`config.mk`:
```
export PLATFORM = ihp-sg13g2
export DESIGN_NAME = alu_wb_arbiter_flat
export DESIGN_NICKNAME = d
export VERILOG_FILES = /design/src/rtl/core_types_pkg.sv /design/src/rtl/alu_wb_arbiter_if.sv /design/src/rtl/alu_wb_arbiter_sva.sv /design/src/rtl/alu_wb_req_fifo.sv /design/src/rtl/alu_wb_arbiter.sv /design/src/flat_wrapper.sv
export SDC_FILE = /design/constraint.sdc
export NUM_CORES = 1
export LEC_CHECK = 0
export BUFFER_PORTS_ARGS = -buffer_cell sg13g2_buf_2
export CAP_MARGIN = 20
export CORE_UTILIZATION = 53
export CTS_CLUSTER_SIZE = 4
export DETAILED_ROUTE_END_ITERATION = 10
export PLACE_DENSITY = 0.86
export SETUP_SLACK_MARGIN = 0.5
export SYNTH_ARGS = -nofsm -noshare
export SYNTH_HDL_FRONTEND = slang
export SYNTH_HIERARCHICAL = 1
export SYNTH_SLANG_ARGS = --single-unit
export TNS_END_PERCENT = 30
```
`constraint.sdc`:
```
create_clock -name CLK -period 1.6 [get_ports CLK]
set_clock_uncertainty 0.2 [all_clocks]
set_input_delay 0.08 -clock CLK [delete_from_list [all_inputs] [get_ports CLK]]
set_output_delay 0.08 -clock CLK [all_outputs]
set_load 0.03 [all_outputs]
```
`src/rtl/core_types_pkg.sv`:
```
// Core-wide types shared by the execution back end.
// wb_req_t is one ALU writeback: result data plus destination physical register.
package core_types_pkg;

    localparam int LOG_PR_COUNT = 6;

    typedef struct packed {
        logic [31:0]             data;
        logic [LOG_PR_COUNT-1:0] PR;
    } wb_req_t;

endpackage

```
`src/rtl/alu_wb_arbiter_if.sv`:
```
// Bundle of ALU writeback requests and the shared PRF write port.
interface alu_wb_arbiter_if #(
    parameter int NUM_REQ = 4
);
    import core_types_pkg::*;

    logic [NUM_REQ-1:0]              WB_valid_in;
    logic [NUM_REQ*32-1:0]           WB_data_in;
    logic [NUM_REQ*LOG_PR_COUNT-1:0] WB_PR_in;
    logic [NUM_REQ-1:0]              ready_out;
    logic                            WB_valid_out;
    logic [31:0]                     WB_data_out;
    logic [LOG_PR_COUNT-1:0]         WB_PR_out;
    logic                            WB_ready_in;

    modport master (
        output WB_valid_in, WB_data_in, WB_PR_in, WB_ready_in,
        input  ready_out, WB_valid_out, WB_data_out, WB_PR_out
    );

    modport slave (
        input  WB_valid_in, WB_data_in, WB_PR_in, WB_ready_in,
        output ready_out, WB_valid_out, WB_data_out, WB_PR_out
    );

endinterface

```
`src/rtl/alu_wb_arbiter_sva.sv`:
```
// Protocol checks for the writeback arbiter: reset values, hold stability
// and back-pressure whenever a requester FIFO is full.
module alu_wb_arbiter_sva
    import core_types_pkg::*;
#(
    parameter int NUM_REQ = 4
) (
    input logic                    CLK,
    input logic                    nRST,
    input logic [NUM_REQ-1:0]      ready_out,
    input logic [NUM_REQ-1:0]      fifo_full,
    input logic                    WB_valid_out,
    input logic                    WB_ready_in,
    input logic [31:0]             WB_data_out,
    input logic [LOG_PR_COUNT-1:0] WB_PR_out
);

    a_reset_values: assert property (@(posedge CLK)
        !nRST |-> (!WB_valid_out && WB_data_out == '0 && WB_PR_out == '0 && ready_out == '1));

    a_hold_stable: assert property (@(posedge CLK) disable iff (!nRST)
        (WB_valid_out && !WB_ready_in) |=>
        (WB_valid_out && $stable(WB_data_out) && $stable(WB_PR_out)));

    for (genvar gi = 0; gi < NUM_REQ; gi++) begin : g_full_chk
        a_full_not_ready: assert property (@(posedge CLK) disable iff (!nRST)
            fifo_full[gi] |-> !ready_out[gi]);
    end

endmodule

```
`src/rtl/alu_wb_req_fifo.sv`:
```
// Per-pipeline writeback FIFO: circular buffer with a combinational head.
// Pushes while full and pops while empty are dropped internally.
module alu_wb_req_fifo
    import core_types_pkg::*;
#(
    parameter int BUF_DEPTH = 2
) (
    input  logic    CLK,
    input  logic    nRST,
    input  logic    push,
    input  logic    pop,
    input  wb_req_t din,
    output wb_req_t dout,
    output logic    full,
    output logic    empty
);
    localparam int LOG_DEPTH = $clog2(BUF_DEPTH);
    localparam logic [LOG_DEPTH:0] FULL_COUNT = (LOG_DEPTH+1)'(BUF_DEPTH);

    wb_req_t              mem_reg [BUF_DEPTH];
    logic [LOG_DEPTH-1:0] wr_ptr_reg;
    logic [LOG_DEPTH-1:0] rd_ptr_reg;
    logic [LOG_DEPTH:0]   count_reg;
    logic                 push_ok;
    logic                 pop_ok;

    assign full    = (count_reg == FULL_COUNT);
    assign empty   = (count_reg == '0);
    assign push_ok = push && !full;
    assign pop_ok  = pop && !empty;
    assign dout    = mem_reg[rd_ptr_reg];

    always_ff @(posedge CLK or negedge nRST) begin
        if (!nRST) begin
            wr_ptr_reg <= '0;
            rd_ptr_reg <= '0;
            count_reg  <= '0;
        end else begin
            if (push_ok) wr_ptr_reg <= wr_ptr_reg + LOG_DEPTH'(1);
            if (pop_ok)  rd_ptr_reg <= rd_ptr_reg + LOG_DEPTH'(1);
            case ({push_ok, pop_ok})
                2'b10:   count_reg <= count_reg + (LOG_DEPTH+1)'(1);
                2'b01:   count_reg <= count_reg - (LOG_DEPTH+1)'(1);
                default: count_reg <= count_reg;
            endcase
        end
    end

    // Storage needs no reset: pointers and count define which entries are live.
    always_ff @(posedge CLK) begin
        if (push_ok) mem_reg[wr_ptr_reg] <= din;
    end

endmodule

```
`src/rtl/alu_wb_arbiter.sv`:
```
// Shares one PRF write port among NUM_REQ ALU pipelines: per-pipeline FIFOs,
// a round-robin grant, and a registered output stage that holds until accepted.
module alu_wb_arbiter
    import core_types_pkg::*;
#(
    parameter int NUM_REQ   = 4,
    parameter int BUF_DEPTH = 2
) (
    input logic              CLK,
    input logic              nRST,
    alu_wb_arbiter_if.slave  wb
);
    localparam int LOG_REQ = $clog2(NUM_REQ);

    wb_req_t              fifo_din  [NUM_REQ];
    wb_req_t              fifo_head [NUM_REQ];
    logic [NUM_REQ-1:0]   fifo_full;
    logic [NUM_REQ-1:0]   fifo_empty;
    logic [NUM_REQ-1:0]   fifo_pop;

    logic [LOG_REQ-1:0]   rr_ptr_reg;
    logic [LOG_REQ-1:0]   grant_idx;
    logic                 grant_valid;
    logic                 stage_free;
    logic                 out_valid_reg;
    wb_req_t              out_req_reg;

    for (genvar gi = 0; gi < NUM_REQ; gi++) begin : g_req
        assign fifo_din[gi] = {wb.WB_data_in[32*gi +: 32],
                               wb.WB_PR_in[LOG_PR_COUNT*gi +: LOG_PR_COUNT]};
        assign fifo_pop[gi] = stage_free && grant_valid && (grant_idx == LOG_REQ'(gi));

        alu_wb_req_fifo #(.BUF_DEPTH(BUF_DEPTH)) u_fifo (
            .CLK   (CLK),
            .nRST  (nRST),
            .push  (wb.WB_valid_in[gi]),
            .pop   (fifo_pop[gi]),
            .din   (fifo_din[gi]),
            .dout  (fifo_head[gi]),
            .full  (fifo_full[gi]),
            .empty (fifo_empty[gi])
        );
    end

    // ready_out comes from registered counts only, so a pop never frees a slot early.
    assign wb.ready_out    = ~fifo_full;
    assign stage_free      = !out_valid_reg || wb.WB_ready_in;

    // First non-empty FIFO at or after rr_ptr; index arithmetic wraps at NUM_REQ.
    always_comb begin
        logic [LOG_REQ-1:0] cand_idx;
        cand_idx    = rr_ptr_reg;
        grant_valid = 1'b0;
        grant_idx   = rr_ptr_reg;
        for (int k = 0; k < NUM_REQ; k++) begin
            cand_idx = rr_ptr_reg + LOG_REQ'(k);
            if (!grant_valid && !fifo_empty[cand_idx]) begin
                grant_valid = 1'b1;
                grant_idx   = cand_idx;
            end
        end
    end

    always_ff @(posedge CLK or negedge nRST) begin
        if (!nRST) begin
            out_valid_reg <= 1'b0;
            out_req_reg   <= '0;
            rr_ptr_reg    <= '0;
        end else if (stage_free) begin
            if (grant_valid) begin
                out_valid_reg <= 1'b1;
                out_req_reg   <= fifo_head[grant_idx];
                rr_ptr_reg    <= grant_idx + LOG_REQ'(1);
            end else begin
                out_valid_reg <= 1'b0;
            end
        end
    end

    assign wb.WB_valid_out = out_valid_reg;
    assign wb.WB_data_out  = out_req_reg.data;
    assign wb.WB_PR_out    = out_req_reg.PR;

    alu_wb_arbiter_sva #(.NUM_REQ(NUM_REQ)) u_sva (
        .CLK          (CLK),
        .nRST         (nRST),
        .ready_out    (wb.ready_out),
        .fifo_full    (fifo_full),
        .WB_valid_out (wb.WB_valid_out),
        .WB_ready_in  (wb.WB_ready_in),
        .WB_data_out  (wb.WB_data_out),
        .WB_PR_out    (wb.WB_PR_out)
    );

endmodule

```
`src/flat_wrapper.sv`:
```
// flat-port wrapper written by rule: the top's interface ports become plain ports
module alu_wb_arbiter_flat import core_types_pkg::*;
#(
    parameter int NUM_REQ   = 4,
    parameter int BUF_DEPTH = 2
)
  (CLK, nRST, wb_WB_valid_in, wb_WB_data_in, wb_WB_PR_in, wb_WB_ready_in, wb_ready_out, wb_WB_valid_out, wb_WB_data_out, wb_WB_PR_out);
  alu_wb_arbiter_if #(.NUM_REQ(NUM_REQ)) wb_i ();
  input logic CLK;
  input logic nRST;
  input wire logic [$bits(wb_i.WB_valid_in)-1:0] wb_WB_valid_in;
  input wire logic [$bits(wb_i.WB_data_in)-1:0] wb_WB_data_in;
  input wire logic [$bits(wb_i.WB_PR_in)-1:0] wb_WB_PR_in;
  input wire logic [$bits(wb_i.WB_ready_in)-1:0] wb_WB_ready_in;
  output wire logic [$bits(wb_i.ready_out)-1:0] wb_ready_out;
  output wire logic [$bits(wb_i.WB_valid_out)-1:0] wb_WB_valid_out;
  output wire logic [$bits(wb_i.WB_data_out)-1:0] wb_WB_data_out;
  output wire logic [$bits(wb_i.WB_PR_out)-1:0] wb_WB_PR_out;
  assign wb_i.WB_valid_in = wb_WB_valid_in;
  assign wb_i.WB_data_in = wb_WB_data_in;
  assign wb_i.WB_PR_in = wb_WB_PR_in;
  assign wb_i.WB_ready_in = wb_WB_ready_in;
  assign wb_ready_out = wb_i.ready_out;
  assign wb_WB_valid_out = wb_i.WB_valid_out;
  assign wb_WB_data_out = wb_i.WB_data_out;
  assign wb_WB_PR_out = wb_i.WB_PR_out;
  alu_wb_arbiter #(.NUM_REQ(NUM_REQ), .BUF_DEPTH(BUF_DEPTH)) u_core (.CLK(CLK), .nRST(nRST), .wb(wb_i));
endmodule
```
==> results of run 1 <==
## routing by layer
metal   track usage  share of wire  vias up
Metal3        0.220           0.38     1828
Metal1            -              -     7053
Metal5     0.000267         0.0044        -
Metal4       0.0349           0.16       97
Metal2        0.410           0.46     8621
## kinds of logic (layout without fill, tap and decap cells)
kind of cell | after synthesis | after routing | share of synthesized area
AOI/OAI and AO/OA | 167 | 167 | 0.0590
xor gates and xnor gates | 6 | 6 | 0.00274
buffers and inverters | 176 | 937 | 0.0542
DFF | 361 | 361 | 0.557
muxes | 457 | 457 | 0.261
other | 4 | 304 | 0.000915
and+or+nand+nor | 191 | 191 | 0.0648
## layout make-up
class,count,area (um2)
fill,1394,10200
inverter,70,401
tie,304,2210
clock inverter,2,12.7
sequential,361,17700
clock buffer,136,5270
timing repair buffer,729,10900
multi-input combinational,821,12400
## worst min-delay path: cells and delay by family
kind | cells | cell delay (ps)
buffers and inverters | 1 | 50
AND/OR/NAND/NOR | 2 | 230
## metrics by stage
step	TNS [ps]	area [um2]	setup slack (ps)
after detailed placement	-1230	36500	-194
after CTS	-629	46900	-73.2
after global placement	-141	36500	-94.0
after floorplan	0	34200	50.6
final	-17740	48900	-501
after global routing	-18220	48900	-523
## report_power, final
part / switching, uW / total (uW) / internal (uW)
registers: 2400 / 21000 / 18600
clock network: 4240 / 14600 / 10300
logic: 11800 / 24800 / 13000
total: 18400 / 60400 / 42000
## worst min path at each step
stage,from,endpoint,slack (ps),depth (start not counted)
6_report,wb_WB_ready_in,u_core/wb.WB_valid_out,-200,3
5_1_grt,wb_WB_ready_in,u_core/wb.WB_valid_out,-230,3
3_5_place_dp,wb_WB_data_in[114],u_core/g_req[3].u_fifo/mem_reg[0][24],80,2
4_1_cts,wb_WB_ready_in,u_core/wb.WB_valid_out,-290,3
3_3_place_gp,wb_WB_data_in[109],u_core/g_req[3].u_fifo/mem_reg[1][19],80,2
2_1_floorplan,nRST,u_core/g_req[0].u_fifo/rd_ptr_reg,-20,0
## timing repair
item                                    4_1_cts  5_1_grt
resized for setup                           214      185
endpoints found under the hold margin       340        2
pin swaps                                   118      104
setup buffers                                75       72
hold buffers                                168        1
endpoints found under the setup margin      370      390
## synthesized netlist by cell type, drive strengths merged
master | instances | share of area
o21ai | 56 | 0.016
a221oi | 40 | 0.018
inv | 70 | 0.012
nand3 | 24 | 0.0069
dfrbpq | 361 | 0.56
a22oi | 38 | 0.013
nor3 | 9 | 0.0042
buf | 106 | 0.042
or3 | 1 | 0.00040
a21oi | 13 | 0.0037
mux2 | 457 | 0.26
and2 | 7 | 0.0020
nor2 | 10 | 0.0024
tiehi | 4 | 0.00091
a21o | 20 | 0.0080
nand2b | 13 | 0.0041
or2 | 2 | 0.00057
nand3b | 5 | 0.0020
nor2b | 12 | 0.0038
and3 | 40 | 0.016
xnor2 | 6 | 0.0027
nand4 | 20 | 0.0069
and4 | 2 | 0.00091
nand2 | 28 | 0.0065
or4 | 18 | 0.0082
==> results.sh, run 1 <==
export IMPL_finalPower_uw=60400
export IMPL_crit_type="flop to flop"
export IMPL_cap_violations=0
export IMPL_ys_seq_area_frac=0.557
export IMPL_grt_antenna_before_repair=0
export IMPL_startpoint_type="flop"
export IMPL_wirelength_um=114000
export IMPL_drc=0
export IMPL_leakage_uw=1.32
export IMPL_first_iter_violations=2321
export IMPL_timing_fmax_mhz=476
export IMPL_critPathLaunch="u_core/g_req[3].u_fifo/count_reg[0]"
export IMPL_wl_metal3_um=42900
export IMPL_taps=0
export IMPL_worst_path_stages=12
export IMPL_die_h_um=280
export IMPL_violations="negative hold slack, max-fanout violations, negative setup slack"
export IMPL_wl_metal4_um=18200
export IMPL_slew_viol_final=0
export IMPL_grt_pass1_vias=16154
export IMPL_grt_setup_unrepaired="true"
export IMPL_grt_overflow=0
export IMPL_slowest_delay_ps=210
export IMPL_crit_required_ps=1660
export IMPL_hold_path_class="primary input to flop"
export IMPL_worstReg2RegStart="u_core/g_req[3].u_fifo/count_reg[0]"
export IMPL_clk_latency_ps=420
export IMPL_grt_pass1_wl_um=139000
export IMPL_syn_cell_area_mm2=0.0317
export IMPL_ys_seq_elements=361
export IMPL_dieArea_mm2=0.0782
export IMPL_final_common_cell="mux2_1"
export IMPL_cp_max_fo=4
export IMPL_cts_sinks=361
export IMPL_core_mm2=0.0591
export IMPL_final_hold_violation_count=1
export IMPL_worst_pin_slew_ps=361
export IMPL_h_tree_depth=4
export IMPL_vias=17599
export IMPL_drv_fanout=1
export IMPL_viasPerCell=7.26
export IMPL_cts_tree="built"
export IMPL_r2r_end="u_core/g_req[0].u_fifo/count_reg[1]"
export IMPL_crit_chain="nor2_2, buf_2, inv_2, nor3_2, buf_2, nor3_2, buf_2, buf_8, nor3_2, nand2b_1, nand3_1, o21ai_1"
export IMPL_drt_pass1_iterations=5
export IMPL_grt_max_degree=17
export IMPL_drt_metal2_wl_um=52700
export IMPL_track_usage=0.161
export IMPL_crit_slowest_cell="nor3_2"
export IMPL_clock_root_buffer="buf_8"
export IMPL_endpoint="u_core/g_req[0].u_fifo/count_reg[1]"
export IMPL_layout_min_cycle_time_ps=2100
export IMPL_fin_util=0.828
export IMPL_ir_drop_uv=18500
export IMPL_setup_viol=52
export IMPL_final_setup_worst_slack_ps=-501
export IMPL_status="finished with violations"
export IMPL_drive_gt1_frac=0.253
export IMPL_place_hpwl_um=55300
export IMPL_netlist_instances=1362
export IMPL_r2r_slack_ps=-500
export IMPL_clkTransAtPathRegs_ps=20
export IMPL_p_per_area_mw_per_mm2=1230
export IMPL_mostFrequentLayoutCells="457 x mux2_1, 351 x dfrbpq_1, 304 x tiehi"
export IMPL_wl_per_cell_um=47.2
export IMPL_finalNetCount=2554
export IMPL_slew_headroom=0.856
export IMPL_clock_path_buffers=3
export IMPL_start_util=0.537
export IMPL_synth_avg_cell_area_um2=23.3
export IMPL_final_cells=2423
export IMPL_cts_buffers=108
export IMPL_path_buf_inv=5
export IMPL_gp_congestion=0.530
export IMPL_io_pins=202
export IMPL_ant_nets=0
export IMPL_path_delay_family="simple AND/OR/NAND/NOR gates"
export IMPL_insertedDiodeCount=0
export IMPL_port_buffer_count=201
export IMPL_die_w_um=280
export IMPL_largest_reg_flops=304
export IMPL_layout_worst_path_cycle_share=1.31
export IMPL_r2r_cells=12
export IMPL_hold_slack_ps=-202
export IMPL_area_growth_pct=54.1
export IMPL_dp_cells=1969
export IMPL_yosysWarningCount=8
export IMPL_ys_types=35
export IMPL_rows=64
export IMPL_crit_arrival_ps=2160
export IMPL_worstSetupEndpointType="flop"
No activity file was read; power rests on OpenSTA's default activity.
==> run 2: changes to the inputs <==
- RECOVER_POWER: unset -> 25
==> results.sh, run 2 (synthesis gave the netlist of run 1 again) <==
export IMPL_r2r_end="u_core/g_req[0].u_fifo/count_reg[1]"
export IMPL_setup_viol=55
export IMPL_final_setup_worst_slack_ps=-469
export IMPL_hold_path_class="primary input to flop"
export IMPL_path_buf_inv=5
export IMPL_leakage_uw=1.32
export IMPL_die_h_um=280
export IMPL_crit_type="flop to flop"
export IMPL_track_usage=0.161
export IMPL_finalNetCount=2554
export IMPL_crit_required_ps=1660
export IMPL_clock_path_buffers=3
export IMPL_clkTransAtPathRegs_ps=20
export IMPL_violations="negative hold slack, max-fanout violations, negative setup slack"
export IMPL_crit_arrival_ps=2130
export IMPL_area_growth_pct=53.6
export IMPL_die_w_um=280
export IMPL_worst_path_stages=12
export IMPL_cp_max_fo=4
export IMPL_layout_worst_path_cycle_share=1.29
export IMPL_cap_violations=0
export IMPL_core_mm2=0.0591
export IMPL_place_ws_ps=-194
export IMPL_worstSetupEndpointType="flop"
export IMPL_startpoint_type="flop"
export IMPL_whs_endpoint="u_core/wb.WB_valid_out"
export IMPL_clock_root_buffer="buf_8"
export IMPL_insertedDiodeCount=0
export IMPL_port_buffer_count=201
export IMPL_worstReg2RegStart="u_core/g_req[3].u_fifo/count_reg[0]"
export IMPL_h_tree_depth=4
export IMPL_wl_per_cell_um=47.2
export IMPL_grt_overflow=0
export IMPL_grt_pass1_wl_um=139000
export IMPL_slew_viol_final=0
export IMPL_slowest_delay_ps=210
export IMPL_drt_pass1_iterations=5
export IMPL_ant_nets=0
export IMPL_largest_reg_flops=304
export IMPL_drive_gt1_frac=0.234
export IMPL_io_pins=202
export IMPL_vias=17603
export IMPL_r2r_slack_ps=-470
export IMPL_final_hold_violation_count=1
export IMPL_p_per_area_mw_per_mm2=1240
export IMPL_cts_tree="built"
export IMPL_fin_util=0.825
export IMPL_mostFrequentLayoutCells="457 x mux2_1, 351 x dfrbpq_1, 304 x tiehi"
export IMPL_timing_fmax_mhz=483
export IMPL_dieArea_mm2=0.0782
export IMPL_drc=0
export IMPL_crit_slowest_cell="dfrbpq_2"
export IMPL_taps=0
export IMPL_ir_drop_uv=18500
export IMPL_grt_antenna_before_repair=0
export IMPL_gp_congestion=0.530
export IMPL_path_delay_family="simple AND/OR/NAND/NOR gates"
export IMPL_hold_path_cell_count=3
export IMPL_worst_pin_slew_ps=397
export IMPL_start_util=0.537
export IMPL_grt_max_degree=17
export IMPL_wirelength_um=114000
export IMPL_final_common_cell="mux2_1"
export IMPL_grt_setup_unrepaired="true"
export IMPL_rows=64
export IMPL_drv_fanout=1
export IMPL_place_hpwl_um=55300
export IMPL_holdCritStartpoint="wb_WB_ready_in"
export IMPL_r2r_cells=12
export IMPL_hold_slack_ps=-207
export IMPL_first_iter_violations=2317
export IMPL_nFillCells=1436
export IMPL_cts_sinks=361
export IMPL_slew_headroom=0.842
export IMPL_grt_pass1_vias=16154
export IMPL_viasPerCell=7.26
export IMPL_status="finished with violations"
export IMPL_layout_min_cycle_time_ps=2070
export IMPL_cts_buffers=108
export IMPL_clk_latency_ps=420
export IMPL_crit_chain="nor2_2, buf_2, inv_2, nor3_2, buf_2, nor3_2, buf_2, buf_8, nor3_2, nand2b_1, nand3_1, o21ai_1"
[run 2: cell count changes in the layout (fill, tap and decap cells not counted)]
cell and change:
buf_4 -1, buf_1 +42, buf_16 -1, nand2b_1 +1, buf_2 -39, buf_8 -1
nand2b_2 -1, nor3_2 -3, nor3_1 +3
[run 2: how the worst max path moves through the flow]
stage | startpoint | end | slack [ps]
6_report | u_core/g_req[3].u_fifo/count_reg[0] | u_core/g_req[0].u_fifo/count_reg[1] | -470
5_1_grt | u_core/g_req[3].u_fifo/count_reg[0] | u_core/g_req[0].u_fifo/count_reg[1] | -520
3_5_place_dp | u_core/g_req[0].u_fifo/count_reg[1] | u_core/wb.WB_data_out[20] | -190
2_1_floorplan | u_core/g_req[1].u_fifo/count_reg[0] | u_core/g_req[2].u_fifo/count_reg[1] | 50
3_3_place_gp | u_core/g_req[0].u_fifo/count_reg[1] | u_core/wb.WB_data_out[20] | -90
4_1_cts | u_core/g_req[3].u_fifo/count_reg[0] | u_core/wb.WB_data_out[13] | -70
[run 2: what timing repair did]
item,CTS,global route
resized for setup,214,185
pin swaps,118,104
setup buffers,75,72
hold buffers,168,1
hold endpoints to repair,340,2
endpoints found under the setup margin,370,390
[run 2: through the flow]
step	TNS (ps)	hold slack, ps	instance area, um2	power [uW]	instances
final	-16740	-207	48800	60300	2423
after global routing	-18250	-229	48800	61300	2423
after CTS	-629	-291	46900	54000	2350
after detailed placement	-1230	77.7	36500	36300	1969
after global placement	-141	76.4	36500	35500	1969
after floorplan	0	-23.0	34200	31300	1662
[run 2: worst register-to-register path: stages (launching register included)]
cell and delay, ps:
dfrbpq_2 210, nor2_2 120, buf_2 150, inv_2 60, nor3_2 200, buf_2 160
nor3_2 80, buf_2 110, buf_8 80, nor3_2 160, nand2b_1 130, nand3_1 160
o21ai_1 90
[run 2: routing by layer]
layer	GRT usage	wire (um)	up-vias	part of all wire
Metal5	0.000267	520	-	0.0045
Metal4	0.0349	17600	128	0.15
Metal3	0.220	43000	1810	0.38
Metal2	0.410	53200	8604	0.47
Metal1	-	-	7061	-
[run 2: report_power, final]
part | switching (uW) | total [uW] | internal [uW]
registers | 2400 | 21000 | 18600
clock network | 4270 | 14600 | 10300
logic | 11800 | 24700 | 12900
[run 2: area by class of cell]
| cell class | instances | area, um2 | share of cell area |
|---|---|---|---|
| sequential | 361 | 17700 | 0.363 |
| multi-input combinational | 821 | 12400 | 0.254 |
| timing repair buffer | 729 | 10800 | 0.221 |
| clock buffer | 136 | 5270 | 0.108 |
| tie | 304 | 2210 | 0.0452 |
| inverter | 70 | 401 | 0.00822 |
| clock inverter | 2 | 12.7 | 0.000260 |
==> run 3: changes to the inputs <==
- clock period: 1.6 -> 1.8 ns (I/O delays scaled with it)
==> results.sh, run 3 (synthesis gave the netlist of run 1 again) <==
export IMPL_status="finished with violations"
export IMPL_violations="max-fanout violations, negative setup slack"
export IMPL_core_mm2=0.0591
export IMPL_drt_pass1_iterations=5
export IMPL_final_hold_violation_count=0
export IMPL_crit_chain="nor2_2, buf_2, buf_1, a221oi_1, o21ai_1, buf_1, buf_2, a221oi_1, a22oi_1"
export IMPL_r2r_slack_ps=-410
export IMPL_holdCritStartpoint="wb_WB_data_in[112]"
export IMPL_die_h_um=280
export IMPL_whs_endpoint="u_core/g_req[3].u_fifo/mem_reg[1][22]"
export IMPL_start_util=0.537
export IMPL_r2r_cells=9
export IMPL_p_clk_frac=0.253
export IMPL_crit_required_ps=1850
export IMPL_ir_drop_uv=29600
export IMPL_wirelength_um=107000
export IMPL_cp_max_fo=8
export IMPL_fin_area_mm2=0.0472
export IMPL_leakage_uw=1.34
export IMPL_path_buf_inv=4
export IMPL_crit_slowest_cell="a221oi_1"
export IMPL_fin_util=0.799
export IMPL_p_per_area_mw_per_mm2=1080
export IMPL_insertedDiodeCount=0
export IMPL_worstSetupEndpointType="flop"
export IMPL_place_ws_ps=-113
export IMPL_viasPerCell=7.06
export IMPL_final_setup_worst_slack_ps=-414
export IMPL_h_tree_depth=4
export IMPL_drv_fanout=1
export IMPL_taps=0
export IMPL_hold_path_class="primary input to flop"
export IMPL_grt_setup_unrepaired="true"
export IMPL_crit_type="flop to flop"
export IMPL_timing_fmax_mhz=452
export IMPL_gp_congestion=0.584
export IMPL_clkTransAtPathRegs_ps=20
export IMPL_clock_path_buffers=3
export IMPL_finalPower_uw=50800
export IMPL_vias=16780
export IMPL_seq_power_share=0.367
export IMPL_mostFrequentLayoutCells="457 x mux2_1, 351 x dfrbpq_1, 304 x tiehi"
export IMPL_place_area_mm2=0.0359
export IMPL_die_w_um=280
export IMPL_startpoint_type="flop"
export IMPL_slowest_delay_ps=380
export IMPL_largest_reg_flops=304
export IMPL_p_comb_frac=0.381
export IMPL_dieArea_mm2=0.0782
export IMPL_clk_latency_ps=410
export IMPL_grt_antenna_before_repair=0
export IMPL_clock_root_buffer="buf_8"
export IMPL_rows=64
export IMPL_intPower_uw=35300
export IMPL_place_hpwl_um=55600
export IMPL_track_usage=0.148
export IMPL_p_sw_frac=0.305
export IMPL_area_growth_pct=48.8
export IMPL_final_common_cell="mux2_1"
export IMPL_cap_violations=0
export IMPL_slew_viol_final=0
export IMPL_worst_pin_slew_ps=461
export IMPL_grt_max_degree=17
export IMPL_ant_nets=0
export IMPL_p_switching_uw=15500
export IMPL_io_pins=202
export IMPL_path_delay_family="compound AO/OA/AOI/OAI gates"
export IMPL_finalNetCount=2513
export IMPL_port_buffer_count=201
export IMPL_layout_min_cycle_time_ps=2210
export IMPL_layout_worst_path_cycle_share=1.23
export IMPL_worstReg2RegStart="u_core/g_req[0].u_fifo/count_reg[0]"
export IMPL_cts_sinks=361
export IMPL_grt_pass1_wl_um=129000
export IMPL_drc=0
export IMPL_cts_buffers=108
export IMPL_slew_headroom=0.816
export IMPL_setup_viol=51
export IMPL_grt_overflow=0
export IMPL_critPathLaunch="u_core/g_req[0].u_fifo/count_reg[0]"
export IMPL_first_iter_violations=2157
export IMPL_crit_arrival_ps=2270
export IMPL_hold_path_cell_count=3
export IMPL_drive_gt1_frac=0.218
export IMPL_cts_tree="built"
export IMPL_r2r_end="u_core/wb.WB_data_out[28]"
export IMPL_wl_per_cell_um=44.9
export IMPL_grt_pass1_vias=15422
==> run 3: cell count changes in the layout (fill, tap and decap cells not counted), sizes merged <==
cell and change:
buf -35, dlygate4sd3 -11
==> run 3: layout make-up <==
class | instances | area [um2]
sequential | 361 | 17700
clock buffer | 131 | 5230
timing repair buffer | 688 | 9280
inverter | 70 | 410
clock inverter | 2 | 12.7
fill | 1690 | 11900
multi-input combinational | 821 | 12400
tie | 304 | 2210
==> run 3: how the worst max path moves through the flow <==
stage                                               end  slack (ps)  cells past startpoint
detailed placement             u_core/wb.WB_data_out[2]        -110                      8
CTS                           u_core/wb.WB_data_out[14]          80                     10
global route                   u_core/wb.WB_data_out[0]        -450                      9
finish                        u_core/wb.WB_data_out[28]        -410                      9
floorplan           u_core/g_req[2].u_fifo/count_reg[1]         250                     11
global placement                 u_core/wb.WB_PR_out[5]         -60                      8
==> run 3: layer usage <==
| layer | GRT usage | routed length [um] | part of all wire |
|---|---|---|---|
| Metal2 | 0.382 | 52200 | 0.49 |
| Metal4 | 0.0280 | 15400 | 0.14 |
| Metal3 | 0.202 | 38800 | 0.36 |
| Metal5 | 0.0000889 | 276 | 0.0026 |
==> run 3: metrics by stage <==
stage / std cells / setup TNS (ps) / hold WS [ps]
2_1_floorplan: 1662 / 0 / -13.0
3_3_place_gp: 1934 / -131 / 85.0
3_5_place_dp: 1934 / -469 / 88.1
4_1_cts: 2312 / 0 / 9.14
5_1_grt: 2377 / -10830 / 10.8
6_report: 2377 / -10300 / 48.2
==> run 3: power groups by stage <==
stage	Clock [uW]	Combinational (uW)	Sequential, uW
2_1_floorplan	0	9840	17900
3_3_place_gp	0	12900	18000
3_5_place_dp	0	13200	18300
4_1_cts	12500	15000	18200
5_1_grt	13100	19800	18800
6_report	12800	19300	18600
==> run 3: what timing repair did <==
action | in CTS | in global routing
hold buffers | 158 | 0
setup buffers | 87 | 65
cloned | 0 | 0
setup endpoints to repair | 272 | 356
hold endpoints to repair | 329 | 0
resized for setup | 100 | 229
pin swaps | 64 | 50
==> run 3: tightest hold or removal path, cell delays in order <==
cell           delay (ps)
dlygate4sd3_1         350
buf_2                  80
mux2_1                 80
